<file path="src/rtl/bin_avg_sequencer.sv">
`default_nettype none
// ============================================================================
//  Module      : bin_avg_sequencer
//  Description : Control sequencer for the FFT bin-averaging datapath. Frames
//                FFT output beats into blocks of 2^navg beats and drives the
//                accumulator load/enable/dump strobes, the normalising shift,
//                the output-valid pulse and a completed-block counter.
//  Revision    : 1.0 - initial release
// ============================================================================
module bin_avg_sequencer #(
    parameter int N         = 16,
    parameter int SUM_WIDTH = 32
) (
    input  logic        clk,
    input  logic        arest_n,
    input  logic        i_enable,
    input  logic        i_fft_ready,
    input  logic [7:0]  i_n_avgs,
    output logic        o_acc_load,
    output logic        o_acc_en,
    output logic        o_dump,
    output logic [7:0]  o_avg_shift,
    output logic        o_valid,
    output logic        o_busy,
    output logic [15:0] o_block_cnt,
    output logic        o_cfg_clamped
);

    // Largest log2 average count that cannot overflow the accumulator.
    localparam int         c_MAX_AVG   = SUM_WIDTH - N;
    localparam int         c_CNT_W     = c_MAX_AVG + 1;
    localparam logic [7:0] c_MAX_AVG_8 = 8'(c_MAX_AVG);

    typedef enum logic [0:0] {
        S_IDLE  = 1'b0,
        S_ACCUM = 1'b1
    } state_t;

    state_t               r_state;
    logic [7:0]           r_navg;
    logic [c_CNT_W-1:0]   r_beat_cnt;

    logic                 w_req_over;
    logic [7:0]           w_req_navg;
    logic [c_CNT_W-1:0]   w_last_cnt;
    logic                 w_last_beat;

    // Clamp the requested average count and find the final beat of the block.
    always_comb begin
        w_req_over  = (i_n_avgs > c_MAX_AVG_8);
        w_req_navg  = w_req_over ? c_MAX_AVG_8 : i_n_avgs;
        w_last_cnt  = (c_CNT_W'(1) << r_navg) - c_CNT_W'(1);
        w_last_beat = (r_beat_cnt == w_last_cnt);
    end

    // Sequencer FSM with all outputs registered.
    always_ff @(posedge clk or negedge arest_n) begin
        if (!arest_n) begin
            r_state       <= S_IDLE;
            r_navg        <= 8'd0;
            r_beat_cnt    <= '0;
            o_acc_load    <= 1'b0;
            o_acc_en      <= 1'b0;
            o_dump        <= 1'b0;
            o_avg_shift   <= 8'd0;
            o_valid       <= 1'b0;
            o_busy        <= 1'b0;
            o_block_cnt   <= 16'd0;
            o_cfg_clamped <= 1'b0;
        end else begin
            // Valid trails dump by one cycle even if the block is then aborted.
            o_valid    <= o_dump;
            o_acc_load <= 1'b0;
            o_acc_en   <= 1'b0;
            o_dump     <= 1'b0;
            case (r_state)
                S_IDLE: begin
                    // fft_ready is ignored here, including on the entry cycle.
                    if (i_enable) begin
                        r_state       <= S_ACCUM;
                        o_busy        <= 1'b1;
                        r_navg        <= w_req_navg;
                        o_avg_shift   <= w_req_navg;
                        r_beat_cnt    <= '0;
                        o_cfg_clamped <= o_cfg_clamped | w_req_over;
                    end
                end
                S_ACCUM: begin
                    if (!i_enable) begin
                        // Abort: partial block is dropped, counters untouched.
                        r_state <= S_IDLE;
                        o_busy  <= 1'b0;
                    end else if (i_fft_ready) begin
                        o_acc_en   <= 1'b1;
                        o_acc_load <= (r_beat_cnt == '0);
                        if (w_last_beat) begin
                            // Shift reported with the dump belongs to the block
                            // being dumped; the new request applies afterwards.
                            o_dump        <= 1'b1;
                            r_beat_cnt    <= '0;
                            o_block_cnt   <= o_block_cnt + 16'd1;
                            o_avg_shift   <= r_navg;
                            r_navg        <= w_req_navg;
                            o_cfg_clamped <= o_cfg_clamped | w_req_over;
                        end else begin
                            r_beat_cnt <= r_beat_cnt + c_CNT_W'(1);
                        end
                    end
                end
                default: begin
                    r_state <= S_IDLE;
                    o_busy  <= 1'b0;
                end
            endcase
        end
    end

endmodule
`default_nettype wire
</file>
<file path="config.mk">
export PLATFORM = ihp-sg13g2
export DESIGN_NAME = bin_avg_sequencer
export DESIGN_NICKNAME = d
export VERILOG_FILES = /design/src/rtl/bin_avg_sequencer.sv
export SDC_FILE = /design/constraint.sdc
export NUM_CORES = 1
export LEC_CHECK = 0
export BUFFER_PORTS_ARGS = -buffer_cell sg13g2_buf_4
export CORE_MARGIN = 25
export CORE_UTILIZATION = 45
export DETAILED_ROUTE_END_ITERATION = 7
export PLACE_DENSITY_LB_ADDON = 0.25
export REMOVE_ABC_BUFFERS = 1
export SETUP_SLACK_MARGIN = 0.05
export SLEW_MARGIN = 20
export SYNTH_ARGS = -nofsm -noshare
export SYNTH_HDL_FRONTEND = slang
export SYNTH_SLANG_ARGS = --single-unit
</file>
<file path="constraint.sdc">
create_clock -name clk -period 1.99 [get_ports clk]
set_input_delay 0.199 -clock clk [delete_from_list [all_inputs] [get_ports clk]]
set_output_delay 0.199 -clock clk [all_outputs]
set_load 0.05 [all_outputs]
</file>
==> results.py, run 1 <==
metrics = {
    "status": {
        "outcome": "finished, final reports clean",
    },
    "floorplanning": {
        "initial_core_util_pct": 46.92,
        "rows": 27,
        "die_h_um": 155.5,
        "core-area_um2": 10680,
        "die_w_um": 155.5,
        "taps": 0,
        "io_pins": 42,
        "die_area_um2": 24190,
    },
    "cts": {
        "path_clk_slew_ns": 0.05,
        "cts-root-buf": "buf_4",
        "htreeDepth": 3,
        "postCtsHoldBufs": 0,
        "numCtsBuffers": 9,
        "clk_latency_ns": 0.23,
        "tritoncts": "done",
        "cts_resized": 0,
        "clock-sinks": 50,
        "post-cts-setup-buffers": 0,
        "clk_path_buf_depth": 2,
    },
    "detailed_routing": {
        "ant_nets": 0,
        "dr.pass1.iters": 4,
        "dr_wl_metal4_um": 347,
        "drt-metal2-wl_mm": 4.344,
        "drt-total-wl_mm": 8.889,
        "wire_per_inst_um": 24.76,
        "wl_metal3_mm": 4.196,
        "drc": 0,
        "drtIter0Drc": 87,
        "via_per_inst": 6.070,
        "vias": 2179,
    },
    "worst_setup_path": {
        "end_kind": "register",
        "arrival_ns": 1.88,
        "startpoint_type": "register",
        "reg2regPathDepth": 10,
        "worstSetupEndpoint": "r_navg[1]$_DFFE_PN0P_",
        "worst-r2r-setup-slack_ns": 0.22,
        "critPathLaunch": "r_navg[2]$_DFFE_PN0P_",
        "timing.rr.end": "r_navg[1]$_DFFE_PN0P_",
        "required_ns": 2.11,
        "reg2reg_from": "r_navg[2]$_DFFE_PN0P_",
        "path_class": "reg2reg",
        "cp_max_fo": 8,
    },
    "placed_design": {
        "gp_congestion": 0.5139,
        "io_buffer_count": 38,
        "hpwlAfterDp_mm": 7.128,
    },
    "timing": {
        "rsz0062_at_grt": "false",
        "fin_crit_ns": 1.766,
        "max_freq_mhz": 566.3,
        "tightest_slew_ns": 0.3783,
        "slew_violations": 0,
        "finalSetupTns_ns": 0,
        "slew_headroom_pct": 84.91,
        "finalSetupViolations": 0,
        "drv_fanout": 0,
        "hold_viol_final": 0,
        "post-route-period-util_pct": 88.74,
        "clock_skew_ns": 0.004615,
    },
    "cells_and_area": {
        "final_common_cell": "dfrbpq_1",
        "diodes": 0,
        "layout-drive-gt1-share_pct": 15.32,
        "fin_util_pct": 53.77,
        "final_cell_mix": "dfrbpq_1 (50), buf_4 (49), nor2_1 (35)",
        "nets": 367,
        "syn2layout_area_growth_pct": 14.59,
    },
    "power": {
        "switchingPower_w": 0.0003512,
        "clock_power_share_pct": 19.5,
        "p_per_area_nw_per_um2": 346.6,
        "p_int_w": 0.001639,
        "totalPowerFinal_w": 0.001990,
        "leakagePower_nw": 334.5,
        "pwr-share-seq_pct": 71.4,
        "swShare_pct": 17.65,
        "p_comb_share_pct": 9.1,
        "ir_worst_vdd_mv": 3.595,
    },
    "worst_hold_path": {
        "min_path_type": "in2reg",
    },
    "synth": {
        "synth.cell_area_um2": 5011,
        "synth_seq_area_share_pct": 48.88,
        "ys_seq_elements": 50,
        "yosys.area.top_type": "dfrbpq_1",
        "netlist_instances": 295,
        "synthTopCellsByArea": "dfrbpq_1 (49%), xnor2_1 (7.0%), nor2_1 (5.1%), mux2_1 (4.0%), xor2_1 (3.2%)",
        "yosys.cell_types.count": 32,
        "yosys.area.top_type_share_pct": 48.88,
        "syn_avg_cell_area_um2": 16.99,
        "synthFlopType": "dfrbpq_1",
        "yosysWarnings": 1,
    },
    "flow_run": {
        "drv_cap": 0,
    },
    "global_routing": {
        "grt_max_degree": 9,
        "grt_antenna_before_repair": 0,
        "grt_overflow": 0,
        "grt_pass1_vias": 2327,
        "grt_use_total_pct": 5.354,
        "grt_pass1_wl_mm": 14.57,
    },
}
## worst min path at each step
stage | start | endpoint | slack [ns] | cells after the start
floorplan | i_enable | r_state$_DFF_PN0_ | 0.23 | 0
finish | i_enable | r_state$_DFF_PN0_ | 0.07 | 1
global placement | o_dump$_DFF_PN0_ | o_valid$_DFF_PN0_ | 0.20 | 0
global route | i_enable | r_state$_DFF_PN0_ | 0.04 | 1
detailed placement | o_dump$_DFF_PN0_ | o_valid$_DFF_PN0_ | 0.20 | 0
CTS | i_enable | r_state$_DFF_PN0_ | 0.05 | 1
## logic make-up after synthesis
group,count (synthesis),synth area share [%]
muxes,11,3.983
other,1,0.1448
DFF,50,48.88
buffers and inverters,36,6.046
and+or+nand+nor,131,24.04
xor gates and xnor gates,35,10.14
AOI/OAI and AO/OA,31,6.768
## flip-flops by register name, summed over array words and instances (netlist names)
name and count:
r_beat_cnt 17, o_block_cnt 16, o_avg_shift 5, r_navg 5, o_acc_en 1, o_acc_load 1, o_busy 1, o_cfg_clamped 1
o_dump 1, o_valid 1, r_state 1
## layer usage
| metal | GRT usage (%) | part of all wire, % |
|---|---|---|
| Metal4 | 0 | 3.9 |
| Metal3 | 8.860 | 47 |
| Metal2 | 13.01 | 49 |
| Metal5 | 0 | 0 |
## power groups by stage
stage                     Combinational [W]  Sequential [W]  Clock [W]
after global routing               0.000201         0.00142   0.000441
final                              0.000181         0.00142   0.000389
after detailed placement           0.000182         0.00144          0
after global placement             0.000182         0.00144          0
after CTS                          0.000183         0.00142   0.000405
after floorplan                   0.0000812         0.00146          0
## per-stage QoR
stage               instances  setup WS [ns]  instance area, um2  hold slack [ns]
floorplan                 283         0.1443                4843           0.2312
global placement          344         0.2868                5579           0.2013
detailed placement        344         0.2530                5579           0.1977
CTS                       359         0.2291                5743          0.05402
global route              359        0.08132                5743          0.03841
finish                    359         0.2241                5743          0.07043
## critical path: stages (launching register included)
cell and delay, ns:
dfrbpq_1 0.27, buf_1 0.15, nor2_1 0.08, a21o_1 0.13
a221oi_1 0.16, and4_1 0.21, nand4_1 0.14, buf_4 0.13
nand2_2 0.10, buf_2 0.13, mux2_1 0.17
## Yosys cell counts, types with 2 or more instances
cell	number
dfrbpq_1	50
nor2_1	35
xnor2_1	24
inv_1	22
nand2_1	21
and2_1	13
mux2_1	11
nand3_1	11
xor2_1	11
o21ai_1	10
nor4_1	9
nor3_1	8
a21oi_1	7
a221oi_1	7
nand4_1	7
buf_4	6
or2_1	5
or3_1	5
a21o_1	4
and4_1	4
a22oi_1	3
buf_1	3
buf_2	3
nand2b_1	3
or4_1	3
buf_8	2
nor2b_1	2
nor3_2	2
## cell type report
| class | count | area, um2 |
|---|---|---|
| clock buffer | 9 | 130.6 |
| clock inverter | 6 | 32.66 |
| tie | 3 | 21.77 |
| fill | 610 | 4937 |
| sequential | 50 | 2449 |
| inverter | 22 | 119.8 |
| multi-input combinational | 208 | 2252 |
| timing repair buffer | 61 | 736.6 |
Note: power is estimated with default switching activity, not from simulation.
==> run 2: changes to the inputs <==
--- a/config.mk
+++ b/config.mk
@@ -9,7 +9,7 @@
 export CORE_MARGIN = 25
 export CORE_UTILIZATION = 45
 export DETAILED_ROUTE_END_ITERATION = 7
-export PLACE_DENSITY_LB_ADDON = 0.25
+export PLACE_DENSITY = 0.65
 export REMOVE_ABC_BUFFERS = 1
 export SETUP_SLACK_MARGIN = 0.05
 export SLEW_MARGIN = 20
==> run 2 against run 1 <==
  * Wire length is 0.21% higher
  * Clock-buffer cell count is the same
  * Critical path type unchanged
  * Sequential share of layout area about the same
  * Largest cell class unchanged
==> results.py, run 2 (same netlist as run 1, synthesis figures left out) <==
metrics = {
    "timing": {
        "rsz0062_at_grt": "true",
        "finalSetupViolations": 0,
        "slew_headroom_pct": 84.44,
        "finalSetupTns_ns": 0,
        "post-route-period-util_pct": 89.85,
        "hold_viol_final": 0,
        "fin_crit_ns": 1.788,
        "max_freq_mhz": 559.3,
        "holdWs_ns": 0.07019,
        "clock_skew_ns": 0.006808,
        "tightest_slew_ns": 0.3901,
        "slew_violations": 0,
        "drv_fanout": 0,
    },
    "floorplanning": {
        "taps": 0,
        "initial_core_util_pct": 46.92,
        "die_w_um": 155.5,
        "core-area_um2": 10680,
        "rows": 27,
        "io_pins": 42,
        "die_h_um": 155.5,
        "die_area_um2": 24190,
    },
    "placed_design": {
        "hpwlAfterDp_mm": 7.006,
        "placed_cells": 342,
        "io_buffer_count": 38,
        "gp_congestion": 0.5036,
    },
    "global_routing": {
        "grt_antenna_before_repair": 0,
        "grt_pass1_vias": 2308,
        "grt_overflow": 0,
        "grt_max_degree": 9,
        "grt_pass1_wl_mm": 14.59,
        "grt_use_total_pct": 5.354,
    },
    "worst_setup_path": {
        "required_ns": 2.10,
        "worst-r2r-setup-slack_ns": 0.20,
        "path_common_cell": "buf_2",
        "arrival_ns": 1.90,
        "end_kind": "register",
        "path_class": "reg2reg",
        "slowest_stage": "dfrbpq_1",
        "crit_chain": "buf_1 -> and2_1 -> a21o_1 -> a221oi_1 -> and4_1 -> nand4_1 -> buf_2 -> nand2_2 -> buf_8 -> buf_2 -> nor2_1",
        "startpoint_type": "register",
        "critPathMaxStageDelay_ns": 0.24,
        "cp_top_family": "simple AND/OR/NAND/NOR gates",
        "reg2regPathDepth": 11,
        "cp_num_buf_inv": 4,
        "cp_max_fo": 8,
        "worstSetupPathDepth": 11,
        "reg2reg_from": "r_navg[2]$_DFFE_PN0P_",
        "timing.rr.end": "r_beat_cnt[3]$_DFFE_PN0P_",
    },
    "cells_and_area": {
        "layout-drive-gt1-share_pct": 15.92,
        "largest_reg_flops": 17,
        "fin_util_pct": 53.82,
        "final_cells": 358,
        "final_cell_mix": "dfrbpq_1 (50), buf_4 (48), nor2_1 (35)",
        "regMostFlops": "r_beat_cnt",
        "syn2layout_area_growth_pct": 14.70,
        "diodes": 0,
        "final_common_cell": "dfrbpq_1",
        "nets": 366,
        "largest_registers": "r_beat_cnt (17), o_block_cnt (16)",
        "seqCellArea_um2": 2449,
        "multi_input_area_um2": 2252,
        "fillers": 621,
    },
    "cts": {
        "numCtsBuffers": 9,
        "clock-sinks": 50,
        "clk_path_buf_depth": 2,
        "tritoncts": "done",
        "path_clk_slew_ns": 0.05,
        "cts-root-buf": "buf_4",
        "postCtsHoldBufs": 0,
        "htreeDepth": 3,
        "clk_latency_ns": 0.23,
    },
    "status": {
        "outcome": "finished, final reports clean",
    },
    "worst_hold_path": {
        "holdPathEnd": "r_state$_DFF_PN0_",
        "min-delay-start": "i_enable",
        "min_path_type": "in2reg",
        "min_path_cells": 1,
    },
    "power": {
        "ir_worst_vdd_mv": 4.546,
        "leakagePower_nw": 334.0,
        "p_per_area_nw_per_um2": 347.1,
    },
    "detailed_routing": {
        "drc": 0,
        "ant_nets": 0,
        "dr.pass1.iters": 4,
        "vias": 2193,
        "drt-total-wl_mm": 8.908,
        "drtIter0Drc": 77,
        "via_per_inst": 6.126,
        "wire_per_inst_um": 24.88,
    },
    "flow_run": {
        "drv_cap": 0,
    },
}
run 2: changes by cell type in the layout (fill, tap and decap cells not counted), sizes merged:
cell / change
buf: -1
run 2: layer usage:
metal / GRT usage (%) / vias to the layer above / wire length (um) / part of all wire [%]
Metal5: 0 / - / 36 / 0.40
Metal4: 0 / 2 / 157 / 1.8
Metal3: 8.933 / 34 / 4231 / 47
Metal2: 12.92 / 998 / 4482 / 50
Metal1: - / 1159 / - / -
run 2: repair_timing:
| action | CTS | global route |
|---|---|---|
| resized for setup | 0 | 1 |
| setup buffers | 0 | 1 |
| setup endpoints to repair | 0 | 21 |
run 2: worst reg2reg max path, stage delays in order, from the launching register on:
cell      delay (ns)
dfrbpq_1        0.24
buf_1           0.14
and2_1          0.15
a21o_1          0.13
a221oi_1        0.16
and4_1          0.20
nand4_1         0.13
buf_2           0.15
nand2_2         0.09
buf_8           0.10
buf_2           0.12
nor2_1          0.06
run 2: how the worst max path moves through the flow:
stage	start	to	slack [ns]
after detailed placement	r_navg[2]$_DFFE_PN0P_	r_beat_cnt[3]$_DFFE_PN0P_	0.17
after floorplan	r_navg[1]$_DFFE_PN0P_	o_avg_shift[4]$_DFFE_PN0P_	0.14
final	r_navg[2]$_DFFE_PN0P_	r_beat_cnt[3]$_DFFE_PN0P_	0.20
after CTS	r_navg[2]$_DFFE_PN0P_	r_beat_cnt[3]$_DFFE_PN0P_	0.14
after global routing	r_navg[2]$_DFFE_PN0P_	r_beat_cnt[3]$_DFFE_PN0P_	0.05
after global placement	r_navg[2]$_DFFE_PN0P_	r_beat_cnt[1]$_DFFE_PN0P_	0.21
run 2: where the power goes:
group          total, W  switching (W)  internal (W)
clock          0.000398       0.000222      0.000176
sequential      0.00142      0.0000300       0.00139
combinational  0.000180       0.000104     0.0000760
total           0.00200       0.000356       0.00164
run 2: cell type report:
type                    instances  share of cell area, %
flip-flops and latches         50                  42.61
multi-input cells             208                  39.17
repair buffers                 60                  12.91
clock buffers                   9                  2.273
inverters                      22                  2.083
clock inverters                 6                 0.5682
tie cells                       3                 0.3788
run 2: through the flow:
stage	power [W]	cell area (um2)	setup WS [ns]
after floorplan	0.001537	4843	0.1443
after global placement	0.001615	5568	0.2111
after detailed placement	0.001617	5568	0.1717
after CTS	0.002014	5732	0.1441
after global routing	0.002074	5748	0.04503
final	0.001995	5748	0.2019
==> run 3: changes to the inputs <==
--- a/config.mk
+++ b/config.mk
@@ -9,7 +9,7 @@
 export CORE_MARGIN = 25
 export CORE_UTILIZATION = 45
 export DETAILED_ROUTE_END_ITERATION = 7
-export PLACE_DENSITY = 0.65
+export PLACE_DENSITY = 0.67
 export REMOVE_ABC_BUFFERS = 1
 export SETUP_SLACK_MARGIN = 0.05
 export SLEW_MARGIN = 20
==> constraint.sdc (replaced) <==
create_clock -name clk -period 1.6 [get_ports clk]
set_input_delay 0.16 -clock clk [delete_from_list [all_inputs] [get_ports clk]]
set_output_delay 0.16 -clock clk [all_outputs]
set_load 0.05 [all_outputs]
==> run 3 against run 2 <==
  * The run now ends with negative setup slack unresolved
  * Global-route usage up 0.22 points
  * Largest power group unchanged
  * Critical endpoint is now o_block_cnt[15]$_DFFE_PN0P_
  * Non-clock buffer count up 49
  * Maximum frequency up 8.7%
==> results.py, run 3 (same netlist as run 1, synthesis figures left out) <==
metrics = {
    "timing": {
        "hold_viol_final": 0,
        "finalSetupViolations": 5,
        "drv_fanout": 0,
        "slew_violations": 0,
        "rsz0062_at_grt": "true",
        "max_freq_mhz": 607.9,
        "fin_crit_ns": 1.645,
        "slew_headroom_pct": 88.52,
        "holdWs_ns": 0.09476,
        "layout_setup_ws_ns": -0.04503,
        "tightest_slew_ns": 0.2879,
        "finalSetupTns_ns": -0.08952,
        "post-route-period-util_pct": 102.8,
        "clock_skew_ns": 0.007794,
    },
    "detailed_routing": {
        "wl_metal3_mm": 4.343,
        "wire_per_inst_um": 24.38,
        "drtIter0Drc": 129,
        "highest_layer": "Metal5",
        "vias": 2457,
        "drt-metal2-wl_mm": 5.153,
        "dr.pass1.iters": 4,
        "drc": 0,
        "via_per_inst": 6.037,
        "ant_nets": 0,
        "drt-total-wl_mm": 9.924,
        "dr_wl_metal4_um": 402,
    },
    "cells_and_area": {
        "final_cells": 407,
        "diodes": 0,
        "multi_input_area_um2": 2362,
        "regMostFlops": "r_beat_cnt",
        "fillers": 562,
        "largest_registers": "r_beat_cnt (17), o_block_cnt (16)",
        "nets": 415,
        "layout-drive-gt1-share_pct": 25.31,
        "seqCellArea_um2": 2457,
        "final_cell_mix": "buf_4 (50), buf_1 (47), dfrbpq_1 (46)",
        "syn2layout_area_growth_pct": 29.07,
        "largest_reg_flops": 17,
        "final_common_cell": "buf_4",
    },
    "floorplanning": {
        "core-area_um2": 10680,
        "die_area_um2": 24190,
        "initial_core_util_pct": 46.92,
        "taps": 0,
        "die_h_um": 155.5,
        "io_pins": 42,
        "rows": 27,
        "die_w_um": 155.5,
    },
    "cts": {
        "clk_latency_ns": 0.24,
        "clk_path_buf_depth": 2,
        "path_clk_slew_ns": 0.05,
        "htreeDepth": 3,
        "numCtsBuffers": 9,
        "clock-sinks": 50,
        "cts-root-buf": "buf_4",
        "tritoncts": "done",
    },
    "power": {
        "p_per_area_nw_per_um2": 394.7,
        "totalPowerFinal_w": 0.002553,
        "leakagePower_nw": 303.8,
        "ir_worst_vdd_mv": 6.127,
    },
    "placed_design": {
        "placed_cells": 367,
        "hpwlAfterDp_mm": 7.229,
        "io_buffer_count": 38,
        "gp_congestion": 0.5130,
    },
    "worst_setup_path": {
        "cp_max_fo": 7,
        "end_kind": "register",
        "reg2reg_from": "r_navg[2]$_DFFE_PN0P_",
        "path_class": "reg2reg",
        "required_ns": 1.73,
        "arrival_ns": 1.78,
        "critPathLaunch": "r_navg[2]$_DFFE_PN0P_",
        "startpoint_type": "register",
    },
    "global_routing": {
        "grt_pass1_vias": 2368,
        "grt_antenna_before_repair": 0,
        "grt_use_total_pct": 5.573,
        "grt_pass1_wl_mm": 14.99,
        "grt_overflow": 0,
        "grt_max_degree": 9,
    },
    "worst_hold_path": {
        "min_path_type": "in2reg",
        "min-delay-start": "i_enable",
    },
    "status": {
        "violations": "negative setup slack",
        "outcome": "complete, but fails checks",
    },
    "flow_run": {
        "drv_cap": 0,
    },
}
## run 3: cell type report
class                   instances  share of cell area, %
inverters                      22                  1.851
tie cells                       3                 0.3366
multi-input cells             208                  36.52
flip-flops and latches         50                  37.98
clock inverters                 6                 0.5049
clock buffers                   9                  2.020
repair buffers                109                  20.79
## run 3: stage by stage
| stage | area [um2] | utilization (%) | worst slack [ns] |
|---|---|---|---|
| floorplan | 4843 | - | -0.2457 |
| global placement | 5804 | 54.35 | -0.08122 |
| detailed placement | 5804 | 54.35 | -0.07960 |
| CTS | 6084 | 56.97 | 0.03422 |
| global route | 6468 | 60.57 | -0.1270 |
| finish | 6468 | 60.57 | -0.04503 |
## run 3: layer usage
layer   vias to the layer above  global-route usage (%)
Metal5                        -                       0
Metal4                        6                 0.09498
Metal3                       78                   8.642
Metal2                     1116                   14.21
Metal1                     1257                       -
## run 3: power breakdown
part	total, W	switching (W)	internal [W]
logic	0.000274	0.000145	0.000129
registers	0.00176	0.0000380	0.00173
clock network	0.000515	0.000296	0.000219
total	0.00255	0.000479	0.00207
## run 3: critical path, stage by stage, from the launching register on
cell      delay, ns
dfrbpq_2       0.21
nand3_1        0.16
xnor2_1        0.13
or4_1          0.16
a221oi_1       0.20
buf_1          0.12
and4_2         0.22
buf_1          0.10
nand4_1        0.12
xnor2_1        0.11
## run 3: timing repair
item                                    in CTS  in global routing
hold endpoints to repair                     0                  1
pin swaps                                    8                 28
hold buffers                                 0                  1
setup buffers                                5                 19
endpoints found under the setup margin      41                 43
gates cloned                                 0                  0
gates resized for setup                     14                 40
## run 3: path summary, 6_finish.rpt
kind,endpoint,slack (ns),cells after the start
max in group asynchronous,r_state$_DFF_PN0_,0.98,3
min reg2reg,o_valid$_DFF_PN0_,0.21,0
min in group asynchronous,r_beat_cnt[13]$_DFFE_PN0P_,0.12,1
max reg2reg,o_block_cnt[15]$_DFFE_PN0P_,-0.05,9
min,o_busy$_DFFE_PN0P_,0.09,3
max,o_block_cnt[15]$_DFFE_PN0P_,-0.05,9
